===== config.mk =====
export PLATFORM = ihp-sg13g2
export DESIGN_NAME = i2c_slave_write_receiver_flat
export DESIGN_NICKNAME = d
export VERILOG_FILES = /design/src/rtl/i2c_slave_write_receiver_if.sv /design/src/rtl/i2c_slave_write_receiver.sv /design/src/flat_wrapper.sv
export SDC_FILE = /design/constraint.sdc
export NUM_CORES = 1
export LEC_CHECK = 0
export BUFFER_PORTS_ARGS = -buffer_cell sg13g2_buf_2
export CELL_PAD_IN_SITES_DETAIL_PLACEMENT = 1
export CELL_PAD_IN_SITES_GLOBAL_PLACEMENT = 1
export CORE_AREA = 18 18 117 169
export CTS_CLUSTER_SIZE = 8
export DETAILED_ROUTE_END_ITERATION = 7
export DIE_AREA = 0 0 135 187
export PLACE_DENSITY_LB_ADDON = 0.1
export SETUP_SLACK_MARGIN = 0.2
export SYNTH_ARGS = -nofsm -noshare
export SYNTH_HDL_FRONTEND = slang
export SYNTH_SLANG_ARGS = --single-unit

===== constraint.sdc =====
create_clock -name FPGA_clk -period 3.5 [get_ports FPGA_clk]
set_input_delay 0.7 -clock FPGA_clk [delete_from_list [all_inputs] [get_ports FPGA_clk]]
set_output_delay 0.7 -clock FPGA_clk [all_outputs]
set_load 0.01 [all_outputs]

===== src/rtl/i2c_slave_write_receiver_if.sv =====
// ----------------------------------------------------------------------------
// i2c_slave_write_receiver_if
// Groups the sampled I2C bus lines, the enable input and every result output of
// the I2C slave write receiver into one bundle.
//
// Signals:
//   enable      block active; low forces the receiver back to idle
//   SCL         synchronised SCL, current sample
//   SCL_prev    SCL sample from the previous system clock
//   SDA         synchronised SDA, current sample
//   SDA_prev    SDA sample from the previous system clock
//   SDA_down    1 = pull SDA low (open-drain ACK)
//   busy        1 while this slave is addressed
//   done        1-cycle pulse: a matched write ended with STOP
//   byte_valid  1-cycle pulse: byte_out was just stored
//   byte_out    last stored byte
//   rx_count    number of bytes stored in the current transaction
//   rx_data     stored bytes, byte k at [8k+7:8k]
//   overflow    a byte beyond NUM_BYTES was refused in this transaction
//
// Modports:
//   slave   used by the receiver (bus lines in, results out)
//   master  used by whatever drives the bus lines and consumes the results
// ----------------------------------------------------------------------------
interface i2c_slave_write_receiver_if #(
    parameter int NUM_BYTES = 6
);
    localparam int CW = $clog2(NUM_BYTES + 1);

    logic                   enable;
    logic                   SCL;
    logic                   SCL_prev;
    logic                   SDA;
    logic                   SDA_prev;
    logic                   SDA_down;
    logic                   busy;
    logic                   done;
    logic                   byte_valid;
    logic [7:0]             byte_out;
    logic [CW-1:0]          rx_count;
    logic [NUM_BYTES*8-1:0] rx_data;
    logic                   overflow;

    modport slave (
        input  enable, SCL, SCL_prev, SDA, SDA_prev,
        output SDA_down, busy, done, byte_valid, byte_out, rx_count, rx_data, overflow
    );

    modport master (
        output enable, SCL, SCL_prev, SDA, SDA_prev,
        input  SDA_down, busy, done, byte_valid, byte_out, rx_count, rx_data, overflow
    );
endinterface


===== src/rtl/i2c_slave_write_receiver.sv =====
// ----------------------------------------------------------------------------
// i2c_slave_write_receiver
// I2C slave write path. Detects START/STOP from the current and previous
// SCL/SDA samples, receives the 7-bit address plus R/W bit, ACKs when the
// address matches a write, then stores up to NUM_BYTES data bytes (ACKing each)
// into a flat bus with the first received byte in the lowest bits.
//
// Ports:
//   FPGA_clk  system clock, all logic on the rising edge
//   rst       synchronous active-high reset
//   bus       i2c_slave_write_receiver_if.slave bundle (bus samples in,
//             SDA_down / status / received data out)
//
// Parameters:
//   NUM_BYTES       maximum data bytes stored per transaction (>= 1)
//   SLAVE_ADDR      7-bit address this slave answers to
//   CLEAR_ON_START  1: zero rx_data/rx_count on address match, 0: keep them
// ----------------------------------------------------------------------------
module i2c_slave_write_receiver #(
    parameter int         NUM_BYTES      = 6,
    parameter logic [6:0] SLAVE_ADDR     = 7'h42,
    parameter bit         CLEAR_ON_START = 1'b1
) (
    input  logic                     FPGA_clk,
    input  logic                     rst,
    i2c_slave_write_receiver_if.slave bus
);
    localparam int            CW        = $clog2(NUM_BYTES + 1);
    localparam logic [CW-1:0] MAX_COUNT = CW'(NUM_BYTES);

    typedef enum logic [2:0] {
        S_IDLE,
        S_ADDR,
        S_ADDR_ACK,
        S_DATA,
        S_DATA_ACK,
        S_IGNORE
    } stateT;

    stateT                  r_state;
    logic [7:0]             r_shift;
    logic [2:0]             r_bitCnt;
    logic                   r_matched;
    logic                   r_ackDriven;
    logic                   r_sdaDown;
    logic                   r_done;
    logic                   r_byteValid;
    logic [7:0]             r_byteOut;
    logic [CW-1:0]          r_rxCount;
    logic [NUM_BYTES*8-1:0] r_rxData;
    logic                   r_overflow;

    stateT                  w_stateNext;
    logic [7:0]             w_shiftNext;
    logic [2:0]             w_bitCntNext;
    logic                   w_matchedNext;
    logic                   w_ackDrivenNext;
    logic                   w_sdaDownNext;
    logic                   w_doneNext;
    logic                   w_byteValidNext;
    logic [7:0]             w_byteOutNext;
    logic [CW-1:0]          w_rxCountNext;
    logic [NUM_BYTES*8-1:0] w_rxDataNext;
    logic                   w_overflowNext;

    logic                   w_sclRise;
    logic                   w_sclFall;
    logic                   w_start;
    logic                   w_stop;
    logic [7:0]             w_byte;
    logic                   w_byteDone;

    // Bus events. START/STOP are SDA edges while SCL stays high; they are
    // checked before any SCL edge in the next-state logic so they win.
    assign w_sclRise  = bus.SCL & ~bus.SCL_prev;
    assign w_sclFall  = ~bus.SCL & bus.SCL_prev;
    assign w_start    = bus.SCL & bus.SCL_prev & bus.SDA_prev & ~bus.SDA;
    assign w_stop     = bus.SCL & bus.SCL_prev & ~bus.SDA_prev & bus.SDA;

    // The byte as it will look once the current SDA sample is shifted in;
    // it is complete when this rise is the eighth one of the byte.
    assign w_byte     = {r_shift[6:0], bus.SDA};
    assign w_byteDone = (r_bitCnt == 3'd7);

    // Next-state and next-output logic. Every register holds by default and
    // the two pulses default low; disable, START and STOP override the
    // per-state behaviour. The ACK states use r_ackDriven to tell the SCL fall
    // that starts the ACK bit (pull SDA low) from the one that ends it
    // (release SDA and go back to receiving data).
    always_comb begin
        w_stateNext     = r_state;
        w_shiftNext     = r_shift;
        w_bitCntNext    = r_bitCnt;
        w_matchedNext   = r_matched;
        w_ackDrivenNext = r_ackDriven;
        w_sdaDownNext   = r_sdaDown;
        w_doneNext      = 1'b0;
        w_byteValidNext = 1'b0;
        w_byteOutNext   = r_byteOut;
        w_rxCountNext   = r_rxCount;
        w_rxDataNext    = r_rxData;
        w_overflowNext  = r_overflow;

        if (!bus.enable) begin
            w_stateNext     = S_IDLE;
            w_sdaDownNext   = 1'b0;
            w_matchedNext   = 1'b0;
            w_ackDrivenNext = 1'b0;
            w_overflowNext  = 1'b0;
            w_bitCntNext    = 3'd0;
        end else if (w_start) begin
            w_stateNext     = S_ADDR;
            w_bitCntNext    = 3'd0;
            w_sdaDownNext   = 1'b0;
            w_matchedNext   = 1'b0;
            w_ackDrivenNext = 1'b0;
            w_overflowNext  = 1'b0;
        end else if (w_stop) begin
            w_stateNext     = S_IDLE;
            w_sdaDownNext   = 1'b0;
            w_doneNext      = r_matched;
            w_matchedNext   = 1'b0;
            w_ackDrivenNext = 1'b0;
        end else begin
            case (r_state)
                S_IDLE: begin
                end
                S_ADDR: begin
                    if (w_sclRise) begin
                        w_shiftNext  = w_byte;
                        w_bitCntNext = r_bitCnt + 3'd1;
                        if (w_byteDone) begin
                            if (w_byte[7:1] == SLAVE_ADDR && !w_byte[0]) begin
                                w_stateNext   = S_ADDR_ACK;
                                w_matchedNext = 1'b1;
                                if (CLEAR_ON_START) begin
                                    w_rxCountNext = '0;
                                    w_rxDataNext  = '0;
                                end
                            end else begin
                                w_stateNext = S_IGNORE;
                            end
                        end
                    end
                end
                S_ADDR_ACK, S_DATA_ACK: begin
                    if (w_sclFall) begin
                        if (!r_ackDriven) begin
                            w_sdaDownNext   = 1'b1;
                            w_ackDrivenNext = 1'b1;
                        end else begin
                            w_sdaDownNext   = 1'b0;
                            w_ackDrivenNext = 1'b0;
                            w_bitCntNext    = 3'd0;
                            w_stateNext     = S_DATA;
                        end
                    end
                end
                S_DATA: begin
                    if (w_sclRise) begin
                        w_shiftNext  = w_byte;
                        w_bitCntNext = r_bitCnt + 3'd1;
                        if (w_byteDone) begin
                            if (r_rxCount < MAX_COUNT) begin
                                for (int k = 0; k < NUM_BYTES; k++) begin
                                    if (k == int'(r_rxCount)) begin
                                        w_rxDataNext[k*8 +: 8] = w_byte;
                                    end
                                end
                                w_rxCountNext   = r_rxCount + CW'(1);
                                w_byteOutNext   = w_byte;
                                w_byteValidNext = 1'b1;
                                w_stateNext     = S_DATA_ACK;
                            end else begin
                                w_overflowNext = 1'b1;
                                w_stateNext    = S_IGNORE;
                            end
                        end
                    end
                end
                S_IGNORE: begin
                    w_sdaDownNext = 1'b0;
                end
                default: begin
                    w_stateNext = S_IDLE;
                end
            endcase
        end
    end

    // State register. Reset clears everything including the stored data,
    // which the disable path above deliberately keeps.
    always_ff @(posedge FPGA_clk) begin
        if (rst) begin
            r_state     <= S_IDLE;
            r_shift     <= 8'd0;
            r_bitCnt    <= 3'd0;
            r_matched   <= 1'b0;
            r_ackDriven <= 1'b0;
            r_sdaDown   <= 1'b0;
            r_done      <= 1'b0;
            r_byteValid <= 1'b0;
            r_byteOut   <= 8'd0;
            r_rxCount   <= '0;
            r_rxData    <= '0;
            r_overflow  <= 1'b0;
        end else begin
            r_state     <= w_stateNext;
            r_shift     <= w_shiftNext;
            r_bitCnt    <= w_bitCntNext;
            r_matched   <= w_matchedNext;
            r_ackDriven <= w_ackDrivenNext;
            r_sdaDown   <= w_sdaDownNext;
            r_done      <= w_doneNext;
            r_byteValid <= w_byteValidNext;
            r_byteOut   <= w_byteOutNext;
            r_rxCount   <= w_rxCountNext;
            r_rxData    <= w_rxDataNext;
            r_overflow  <= w_overflowNext;
        end
    end

    // Outputs come straight from registers; busy only needs the match flag
    // qualified by the state.
    assign bus.SDA_down   = r_sdaDown;
    assign bus.busy       = r_matched && (r_state != S_IDLE);
    assign bus.done       = r_done;
    assign bus.byte_valid = r_byteValid;
    assign bus.byte_out   = r_byteOut;
    assign bus.rx_count   = r_rxCount;
    assign bus.rx_data    = r_rxData;
    assign bus.overflow   = r_overflow;
endmodule


===== src/flat_wrapper.sv =====
// flat-port wrapper written by rule: the top's interface ports become plain ports
module i2c_slave_write_receiver_flat 
#(
    parameter int         NUM_BYTES      = 6,
    parameter logic [6:0] SLAVE_ADDR     = 7'h42,
    parameter bit         CLEAR_ON_START = 1'b1
)
  (FPGA_clk, rst, bus_enable, bus_SCL, bus_SCL_prev, bus_SDA, bus_SDA_prev, bus_SDA_down, bus_busy, bus_done, bus_byte_valid, bus_byte_out, bus_rx_count, bus_rx_data, bus_overflow);
  i2c_slave_write_receiver_if #(.NUM_BYTES(NUM_BYTES)) bus_i ();
  input  logic FPGA_clk;
  input  logic rst;
  input wire logic [$bits(bus_i.enable)-1:0] bus_enable;
  input wire logic [$bits(bus_i.SCL)-1:0] bus_SCL;
  input wire logic [$bits(bus_i.SCL_prev)-1:0] bus_SCL_prev;
  input wire logic [$bits(bus_i.SDA)-1:0] bus_SDA;
  input wire logic [$bits(bus_i.SDA_prev)-1:0] bus_SDA_prev;
  output wire logic [$bits(bus_i.SDA_down)-1:0] bus_SDA_down;
  output wire logic [$bits(bus_i.busy)-1:0] bus_busy;
  output wire logic [$bits(bus_i.done)-1:0] bus_done;
  output wire logic [$bits(bus_i.byte_valid)-1:0] bus_byte_valid;
  output wire logic [$bits(bus_i.byte_out)-1:0] bus_byte_out;
  output wire logic [$bits(bus_i.rx_count)-1:0] bus_rx_count;
  output wire logic [$bits(bus_i.rx_data)-1:0] bus_rx_data;
  output wire logic [$bits(bus_i.overflow)-1:0] bus_overflow;
  assign bus_i.enable = bus_enable;
  assign bus_i.SCL = bus_SCL;
  assign bus_i.SCL_prev = bus_SCL_prev;
  assign bus_i.SDA = bus_SDA;
  assign bus_i.SDA_prev = bus_SDA_prev;
  assign bus_SDA_down = bus_i.SDA_down;
  assign bus_busy = bus_i.busy;
  assign bus_done = bus_i.done;
  assign bus_byte_valid = bus_i.byte_valid;
  assign bus_byte_out = bus_i.byte_out;
  assign bus_rx_count = bus_i.rx_count;
  assign bus_rx_data = bus_i.rx_data;
  assign bus_overflow = bus_i.overflow;
  i2c_slave_write_receiver #(.NUM_BYTES(NUM_BYTES), .SLAVE_ADDR(SLAVE_ADDR), .CLEAR_ON_START(CLEAR_ON_START)) u_core (.FPGA_clk(FPGA_clk), .rst(rst), .bus(bus_i));
endmodule

-- After elaboration in Yosys (flattened, before gate mapping)
Cells that the tools add are included.
- flip-flop bits (word level): 78
- input port bits: 7
- output and inout bits: 64
- logic and storage cells: 146
- add/subtract/negate cells: 2
- $lt $le $gt $ge: 1
- equal/unequal tests: 34
- multiplexer cells: 39
- bitwise gates (word level): 19
- reductions and logical operators: 33
- operator list (operator ; number):
    $mux W48 ; 6
    $pmux W48 S2 ; 1
    $reduce_and A11 Y1 ; 6
    $mux W3 ; 16
    $mux W8 ; 6
    $ne A2 B1 Y1 const B ; 15
    $ne A4 B1 Y1 const B ; 6
    $reduce_and A7 Y1 ; 3
    $reduce_and A5 Y1 ; 3
    $eq A3 B3 Y1 const A ; 4
    $not A1 Y1 ; 12
    $pmux W3 S2 ; 2
    $pmux W3 S4 ; 1
    $reduce_and A10 Y1 ; 1
    $eq A3 B3 Y1 const B ; 3
    $reduce_or A2 Y1 ; 4
    $reduce_or A4 Y1 ; 2
    $and A1 B1 Y1 ; 7
    $eq A7 B7 Y1 const B ; 1
    $reduce_or A7 Y1 ; 1
    $add A3 B1 Y3 const B ; 2
    $eq A3 B2 Y1 const B ; 2
    $logic_not A3 Y1 ; 2
    $mux W1 ; 6
    other kinds (12) ; 16

-- Depth between registers and ports, before layout
Gate-level depths: netlist of run 1.
- depth in word-level cells: 8
- depth in mapped cells: 8
- gate-level depth less buffers: 5

-- Worst setup path before layout of run 1
Ideal clock, no wire load.
- path type: input -> register
- from: input bus_SDA
- to: register u_core.r_rxData[17] (netlist: u_core.bus.rx_data[17])
- library setup time: 122 ps
- data arrival time: 1546 ps
- required time: 3378 ps
- slack: 1832 ps
- cell stages on the path: 6
- buffers on the path: 1
- path through: nor4_2 > nand4_1 > a21oi_2 > nor2b_2 > buf_8 > mux2_1
- word-level cells in the longest chain between the ends: 4
- elaborated cells on any way between the ends: 9
- those cells by class: eq/ne (1); bitwise (5); reduce/logical (3)
- ends and longest elaborated chain (what ; line ; RTL):
    start, declared ; flat_wrapper.sv:15 ; input wire logic [$bits(bus_i.SDA)-1:0] bus_SDA;
    $logic_not A1 Y1 / $not A1 Y1 (equally long branches) ; i2c_slave_write_receiver.sv:133, i2c_slave_write_receiver.sv:77 ;
    $logic_and A1 B1 Y1 / $and A1 B1 Y1 (equally long branches) ; i2c_slave_write_receiver.sv:133, i2c_slave_write_receiver.sv:77 ;
    $ne A2 B1 Y1 (no line) / $not A1 Y1 (equally long branches) ; - ;
    $reduce_and A11 Y1 (no line) * ; - ;
    end signal, assigned ; i2c_slave_write_receiver.sv:218 ; r_rxData <= w_rxDataNext;
    end, declared ; i2c_slave_write_receiver.sv:50 ; logic [NUM_BYTES*8-1:0] r_rxData;
Mark *: on every way between the ends. The rest lies on a longest branch, timed or not.
A chain may end at the register's enable or synchronous reset.

-- Worst setup path after layout of run 1
- from: input bus_SDA
- to: register u_core.r_rxData[43] (netlist: u_core.bus.rx_data[43])
Same word-level chain as after synthesis.

==> impl_metrics.tcl, run 1 <==
set metrics [dict create \
    insertion_delay_ps 290 \
    start_util_pct 48.2 \
    rrSetupSlack_ps 1860 \
    use_metal2_pct 22.3 \
    cts_buffer_depth 2 \
    wl_metal3_mm 5.53 \
    ys_types 30 \
    finClkSkew_ps 3.65 \
    die_width_um 135 \
    wl_per_cell_um 26.2 \
    syn_area_sq_mm 0.00699 \
    htree_levels 4 \
    p_seq_share_pct 54.7 \
    r2r-start "u_core.r_state[0]" \
    final_cell_mix "dfrbpq_1 (78), tiehi (78), buf_2 (70)" \
    period_needed_ps 1810 \
    worstPathMaxFanout 8 \
    syn2layout_area_growth_pct 26.6 \
    ioPinCount 71 \
    cts_resized 0 \
    vias 2959 \
    place_ws_ps 1400 \
    worstPathRequired_ps 3670 \
    diodes 0 \
    grt_pass1_vias 3256 \
    syn_avg_cell_area_sq_um 18.6 \
    hold_buffers 0 \
    via_per_inst 5.50 \
    num_rows 39 \
    tapCellCount 0 \
    overflow 0 \
    instances_no_fill 538 \
    grt_use_metal4_pct 0 \
    arrival_ps 1980 \
    drt_wl_total_mm 14.1 \
    hold_path_class "flop to flop" \
    power.internal_mw 1.90 \
    netSwitchingPower_mw 0.311 \
    synthCells 375 \
    drive_above_1_share_pct 17.1 \
    r2r_cells 6 \
    grt_max_degree 17 \
    final_nets 545 \
    max-slew-margin-rel_pct 76.5 \
    fin_crit_sh_pct 51.6 \
    hp-start "u_core.bus.overflow" \
    timing.fmax_mhz 554 \
    die_height_um 187 \
    drtIter0Drc 134 \
    tns_ps 0 \
    dp.cells 519 \
    sw_frac_of_total_pct 14.1 \
    combPwrFrac_pct 1.4 \
    numPortBuffers 70 \
    fin_ws_ps 1690 \
    cts_setup_buffers 0 \
    worst_pin_slew_ps 589 \
    grt_pass1_wl_mm 22.3 \
    cts_tree "built" \
    maxCapViolations 0 \
    antenna_left 0 \
    powerDensity_mw_per_mm2 250 \
    drv_fanout 1 \
    violations "max-fanout violations" \
    root_buffer "buf_8" \
    rsz0062_at_grt "false" \
    grt_use_metal3_pct 11.6 \
    drc_errors 0 \
    yosys_register_bits 78 \
    gp_congestion 0.507 \
    seq_area_frac_synth_pct 54.7 \
    start_kind "input port" \
    dpl.hpwl_mm 11.1 \
    outcome "finished with violations" \
    hold_depth 2 \
    setup_viol 0 \
    cp-end-kind "flop" \
    r2r-end "u_core.bus.rx_data[43]" \
    grt_usage_pct 8.18 \
    wl_metal2_mm 8.17 \
    drt_first_pass_iters 4 \
    dr_wl_metal4_um 413 \
    ir_drop_mv 1.74 \
    grt_antenna_before_repair 0 \
    power.share.clock_pct 43.9 \
    die_area_sq_mm 0.0252 \
    cts_made_buffers 17 \
    report.final.slew_viol_count 0 \
    p_leak_nw 352 \
    hold_viol_final 0 \
    coreArea_sq_mm 0.0145 \
    min_to "u_core.bus.overflow" \
    yosysWarnings 1 \
    fillerInstances 939 \
    clkSlewWorstSetupHoldPaths_ps 30 \
    worstSetupPathType "input port to flop" \
    cts_sinks 78 \
    top_usage_layer "Metal2" \
]
[flip-flops by register name (all words and copies together) (netlist names), 3 cells and up]
register,count
u_core.bus.byte_out,8
u_core.bus.rx_count,3
u_core.bus.rx_data,48
u_core.r_bitCnt,3
u_core.r_shift,7
u_core.r_state,3
[cell usage after synthesis]
cell / count / area (sq um)
and2_1: 10 / 90.7
nand2b_1: 6 / 54.4
or4_1: 3 / 43.5
nand4_1: 3 / 32.7
a21oi_1: 30 / 272
tiehi: 1 / 7.26
nor2b_1: 48 / 435
nor2_1: 16 / 116
a221oi_1: 3 / 43.5
a21oi_2: 1 / 14.5
buf_8: 2 / 47.2
o21ai_1: 11 / 99.8
dfrbpq_1: 78 / 3820
inv_1: 18 / 98.0
xor2_1: 1 / 14.5
and3_1: 8 / 102
buf_1: 11 / 79.8
nor4_2: 2 / 43.5
nand2_1: 36 / 261
nor3_1: 6 / 54.4
nor4_1: 1 / 10.9
buf_2: 3 / 27.2
or2_1: 2 / 18.1
nand3_1: 6 / 54.4
buf_4: 5 / 72.6
mux2_1: 47 / 853
xnor2_1: 1 / 14.5
a21o_1: 11 / 140
nor2b_2: 2 / 25.4
nand3b_1: 3 / 38.1
[how the worst max path moves through the flow]
stage / from / end / cells after the start
2_1_floorplan: bus_SDA / u_core.bus.rx_data[17] / 6
3_3_place_gp: bus_SDA / u_core.bus.rx_data[44] / 6
3_5_place_dp: bus_SDA / u_core.bus.rx_data[42] / 6
4_1_cts: bus_SDA / u_core.bus.rx_data[44] / 6
5_1_grt: bus_SDA / u_core.bus.rx_data[43] / 6
6_report: bus_SDA / u_core.bus.rx_data[43] / 6
[stage by stage]
stage	area, sq um	hold slack (ps)	power [mW]	utilization, %
after detailed placement	8080	286	1.25	55.7
after floorplan	7540	261	1.24	-
after global routing	8840	323	2.26	61.0
after CTS	8840	296	2.22	61.0
final	8840	292	2.21	61.0
after global placement	8080	273	1.25	55.7
[worst max-delay path, stage by stage]
cell,delay [ps]
buf_2,110
nor4_2,100
nand4_1,300
a21oi_2,200
nand2b_1,350
mux2_1,210
[layout make-up]
| type | instances | area (sq um) | area share [%] |
|---|---|---|---|
| sequential | 78 | 3820 | 43.2 |
| multi-input combinational | 257 | 2830 | 32.0 |
| timing repair buffer | 88 | 766 | 8.66 |
| clock buffer | 17 | 749 | 8.47 |
| tie | 78 | 566 | 6.40 |
| inverter | 18 | 98.0 | 1.11 |
| clock inverter | 2 | 10.9 | 0.123 |
[power groups by stage]
stage / logic [mW] / registers [mW] / clock network, mW
floorplan: 0.0202 / 1.22 / 0
global placement: 0.0289 / 1.22 / 0
detailed placement: 0.0293 / 1.22 / 0
CTS: 0.0296 / 1.21 / 0.988
global route: 0.0364 / 1.21 / 1.02
finish: 0.0315 / 1.21 / 0.970
[per-layer routing]
metal,vias up,share of wire [%]
Metal1,1569,-
Metal2,1333,58
Metal3,57,39
Metal4,0,2.9
Metal5,-,0
[cells by family after synthesis]
kind of cell	synth area share, %
compound gates	8.16
xor+xnor	0.416
buf+inv	4.65
flops	54.7
mux	12.2
other cells	0.104
simple gates	19.8
Power figures use the tool's default switching activity.
==> run 2, diff against run 1 <==
--- a/config.mk
+++ b/config.mk
@@ -8,10 +8,10 @@
 export BUFFER_PORTS_ARGS = -buffer_cell sg13g2_buf_2
 export CELL_PAD_IN_SITES_DETAIL_PLACEMENT = 1
 export CELL_PAD_IN_SITES_GLOBAL_PLACEMENT = 1
-export CORE_AREA = 18 18 117 169
+export CORE_AREA = 18 18 120 173
 export CTS_CLUSTER_SIZE = 8
 export DETAILED_ROUTE_END_ITERATION = 7
-export DIE_AREA = 0 0 135 187
+export DIE_AREA = 0 0 138 191
 export PLACE_DENSITY_LB_ADDON = 0.1
 export SETUP_SLACK_MARGIN = 0.2
 export SYNTH_ARGS = -nofsm -noshare
==> constraint.sdc (replaced) <==
create_clock -name FPGA_clk -period 1.85 [get_ports FPGA_clk]
set_input_delay 0.37 -clock FPGA_clk [delete_from_list [all_inputs] [get_ports FPGA_clk]]
set_output_delay 0.37 -clock FPGA_clk [all_outputs]
set_load 0.01 [all_outputs]
==> run 2 against run 1 <==
  * The run still ends with max-fanout violations unresolved
  * Die area rose by 4.4%
  * Total power up 90%
  * Sequential cell count is the same
  * Clock skew about the same
  * Combinational power is 92% higher
  * Clock power rose by 91%
  * Largest cell class unchanged
  * Largest power group unchanged
  * Highest routed layer unchanged
==> impl_metrics.tcl, run 2 (synthesis results as in run 1) <==
set metrics [dict create \
    drt_wl_total_mm 14.1 \
    rsz0062_at_grt "false" \
    rrSetupSlack_ps 350 \
    multiInputGateArea_sq_mm 0.00283 \
    period_needed_ps 1500 \
    num_rows 40 \
    timing.fmax_mhz 669 \
    insertion_delay_ps 290 \
    die_area_sq_mm 0.0264 \
    sw_frac_of_total_pct 14.3 \
    r2r_cells 7 \
    seq_area_sq_mm 0.00382 \
    htree_levels 4 \
    grt_pass1_wl_mm 22.0 \
    p_leak_nw 402 \
    fin_total_pwr_mw 4.19 \
    finClkSkew_ps 3.54 \
    grt_pass1_vias 3191 \
    dp.cells 529 \
    dpl.hpwl_mm 11.0 \
    largest_register_ffs 48 \
    wl_per_cell_um 25.7 \
    hold_viol_final 0 \
    worstPathMaxFanout 8 \
    instances_no_fill 548 \
    coreArea_sq_mm 0.0154 \
    cts_setup_buffers 0 \
    vias 2925 \
    drt_first_pass_iters 4 \
    cts_resized 0 \
    wl_metal3_mm 5.57 \
    drtIter0Drc 127 \
    gp_congestion 0.498 \
    outcome "finished with violations" \
    syn2layout_area_growth_pct 27.7 \
    placedInstanceArea_sq_mm 0.00816 \
    root_buffer "buf_8" \
    top_usage_layer "Metal2" \
    fillerInstances 1026 \
    worstSetupPathType "flop to flop" \
    drc_errors 0 \
    arrival_ps 1660 \
    max-slew-margin-rel_pct 83.2 \
    grt_antenna_before_repair 0 \
    die_width_um 138 \
    worst_pin_slew_ps 420 \
    tapCellCount 0 \
    r2r-end "u_core.bus.rx_data[30]" \
    start_kind "flop" \
    antenna_left 0 \
    cts_made_buffers 17 \
    wl_metal2_mm 8.42 \
    power.internal_mw 3.59 \
    holdWs_ps 300 \
    cts_buffer_depth 2 \
    grt_max_degree 17 \
    hp-start "u_core.bus.byte_out[5]" \
    tns_ps 0 \
    stdcell_area_sq_mm 0.00892 \
    critPathLaunch "u_core.r_state[0]" \
    grt_use_metal3_pct 10.6 \
    worstPathRequired_ps 2010 \
    powerDensity_mw_per_mm2 470 \
    hold_buffers 0 \
    hold_path_class "flop to flop" \
    r2r-start "u_core.r_state[0]" \
    grt_use_metal4_pct 0 \
    cp-end-kind "flop" \
    p_seq_share_pct 54.5 \
    min_to "u_core.bus.byte_out[5]" \
    setup_viol 0 \
    fin_crit_sh_pct 80.8 \
    drv_fanout 1 \
    final_cell_mix "dfrbpq_1 (78), tiehi (78), buf_2 (71)" \
    power.share.clock_pct 44.1 \
    start_util_pct 45.4 \
    ir_drop_mv 4.20 \
    final_nets 555 \
    diodes 0 \
    die_height_um 191 \
    cts_sinks 78 \
    grt_usage_pct 7.64 \
    violations "max-fanout violations" \
    use_metal2_pct 21.5 \
    netSwitchingPower_mw 0.599 \
    ioPinCount 71 \
    combPwrFrac_pct 1.4 \
    numPortBuffers 70 \
    via_per_inst 5.34 \
    dr_wl_metal4_um 94 \
    drive_above_1_share_pct 17.0 \
    cts_tree "built" \
    hold_depth 2 \
    clkSlewWorstSetupHoldPaths_ps 30 \
    report.final.slew_viol_count 0 \
    maxCapViolations 0 \
    overflow 0 \
]
==> run 2: changes by cell type in the layout (fill, tap and decap cells not counted), sizes merged <==
cell,previous run,this run
buf,105,115
==> run 2: layout make-up <==
cell class                 instances  area share, %
multi-input combinational        257           31.8
timing repair buffer              98           9.42
sequential                        78           42.8
inverter                          18           1.10
tie                               78           6.35
clock buffer                      17           8.40
clock inverter                     2          0.122
==> run 2: metal layers <==
layer | share of wire (%) | vias to the layer above
Metal5 | 0 | -
Metal4 | 0.67 | 0
Metal3 | 40 | 26
Metal2 | 60 | 1301
Metal1 | - | 1598
==> run 2: how the worst max path moves through the flow <==
stage / slack (ps) / end / cells past startpoint
after floorplan: 510 / u_core.bus.rx_data[17] / 6
after global placement: 280 / u_core.bus.rx_data[16] / 6
after detailed placement: 200 / u_core.bus.rx_data[30] / 7
after CTS: 350 / u_core.bus.rx_data[30] / 7
after global routing: 210 / u_core.bus.rx_data[30] / 7
final: 350 / u_core.bus.rx_data[30] / 7
==> run 2: critical path: stages (launching register included) <==
cell and delay, ps:
dfrbpq_1 200, buf_1 170, nor2b_2 180, and2_1 160, buf_1 160, nand2_1 220
a21o_1 180, a21oi_1 80
==> run 2: power by group through the flow <==
stage	logic [mW]	registers, mW	clock network, mW
after floorplan	0.0383	2.30	0
after global placement	0.0567	2.30	0
after detailed placement	0.0574	2.30	0
after CTS	0.0576	2.28	1.88
after global routing	0.0699	2.28	1.94
final	0.0606	2.28	1.85
==> run 2: metrics by stage <==
stage | util, % | setup slack, ps
detailed placement | 53.0 | 201
CTS | 58.0 | 354
global route | 58.0 | 210
global placement | 53.0 | 282
floorplan | - | 512
finish | 58.0 | 355
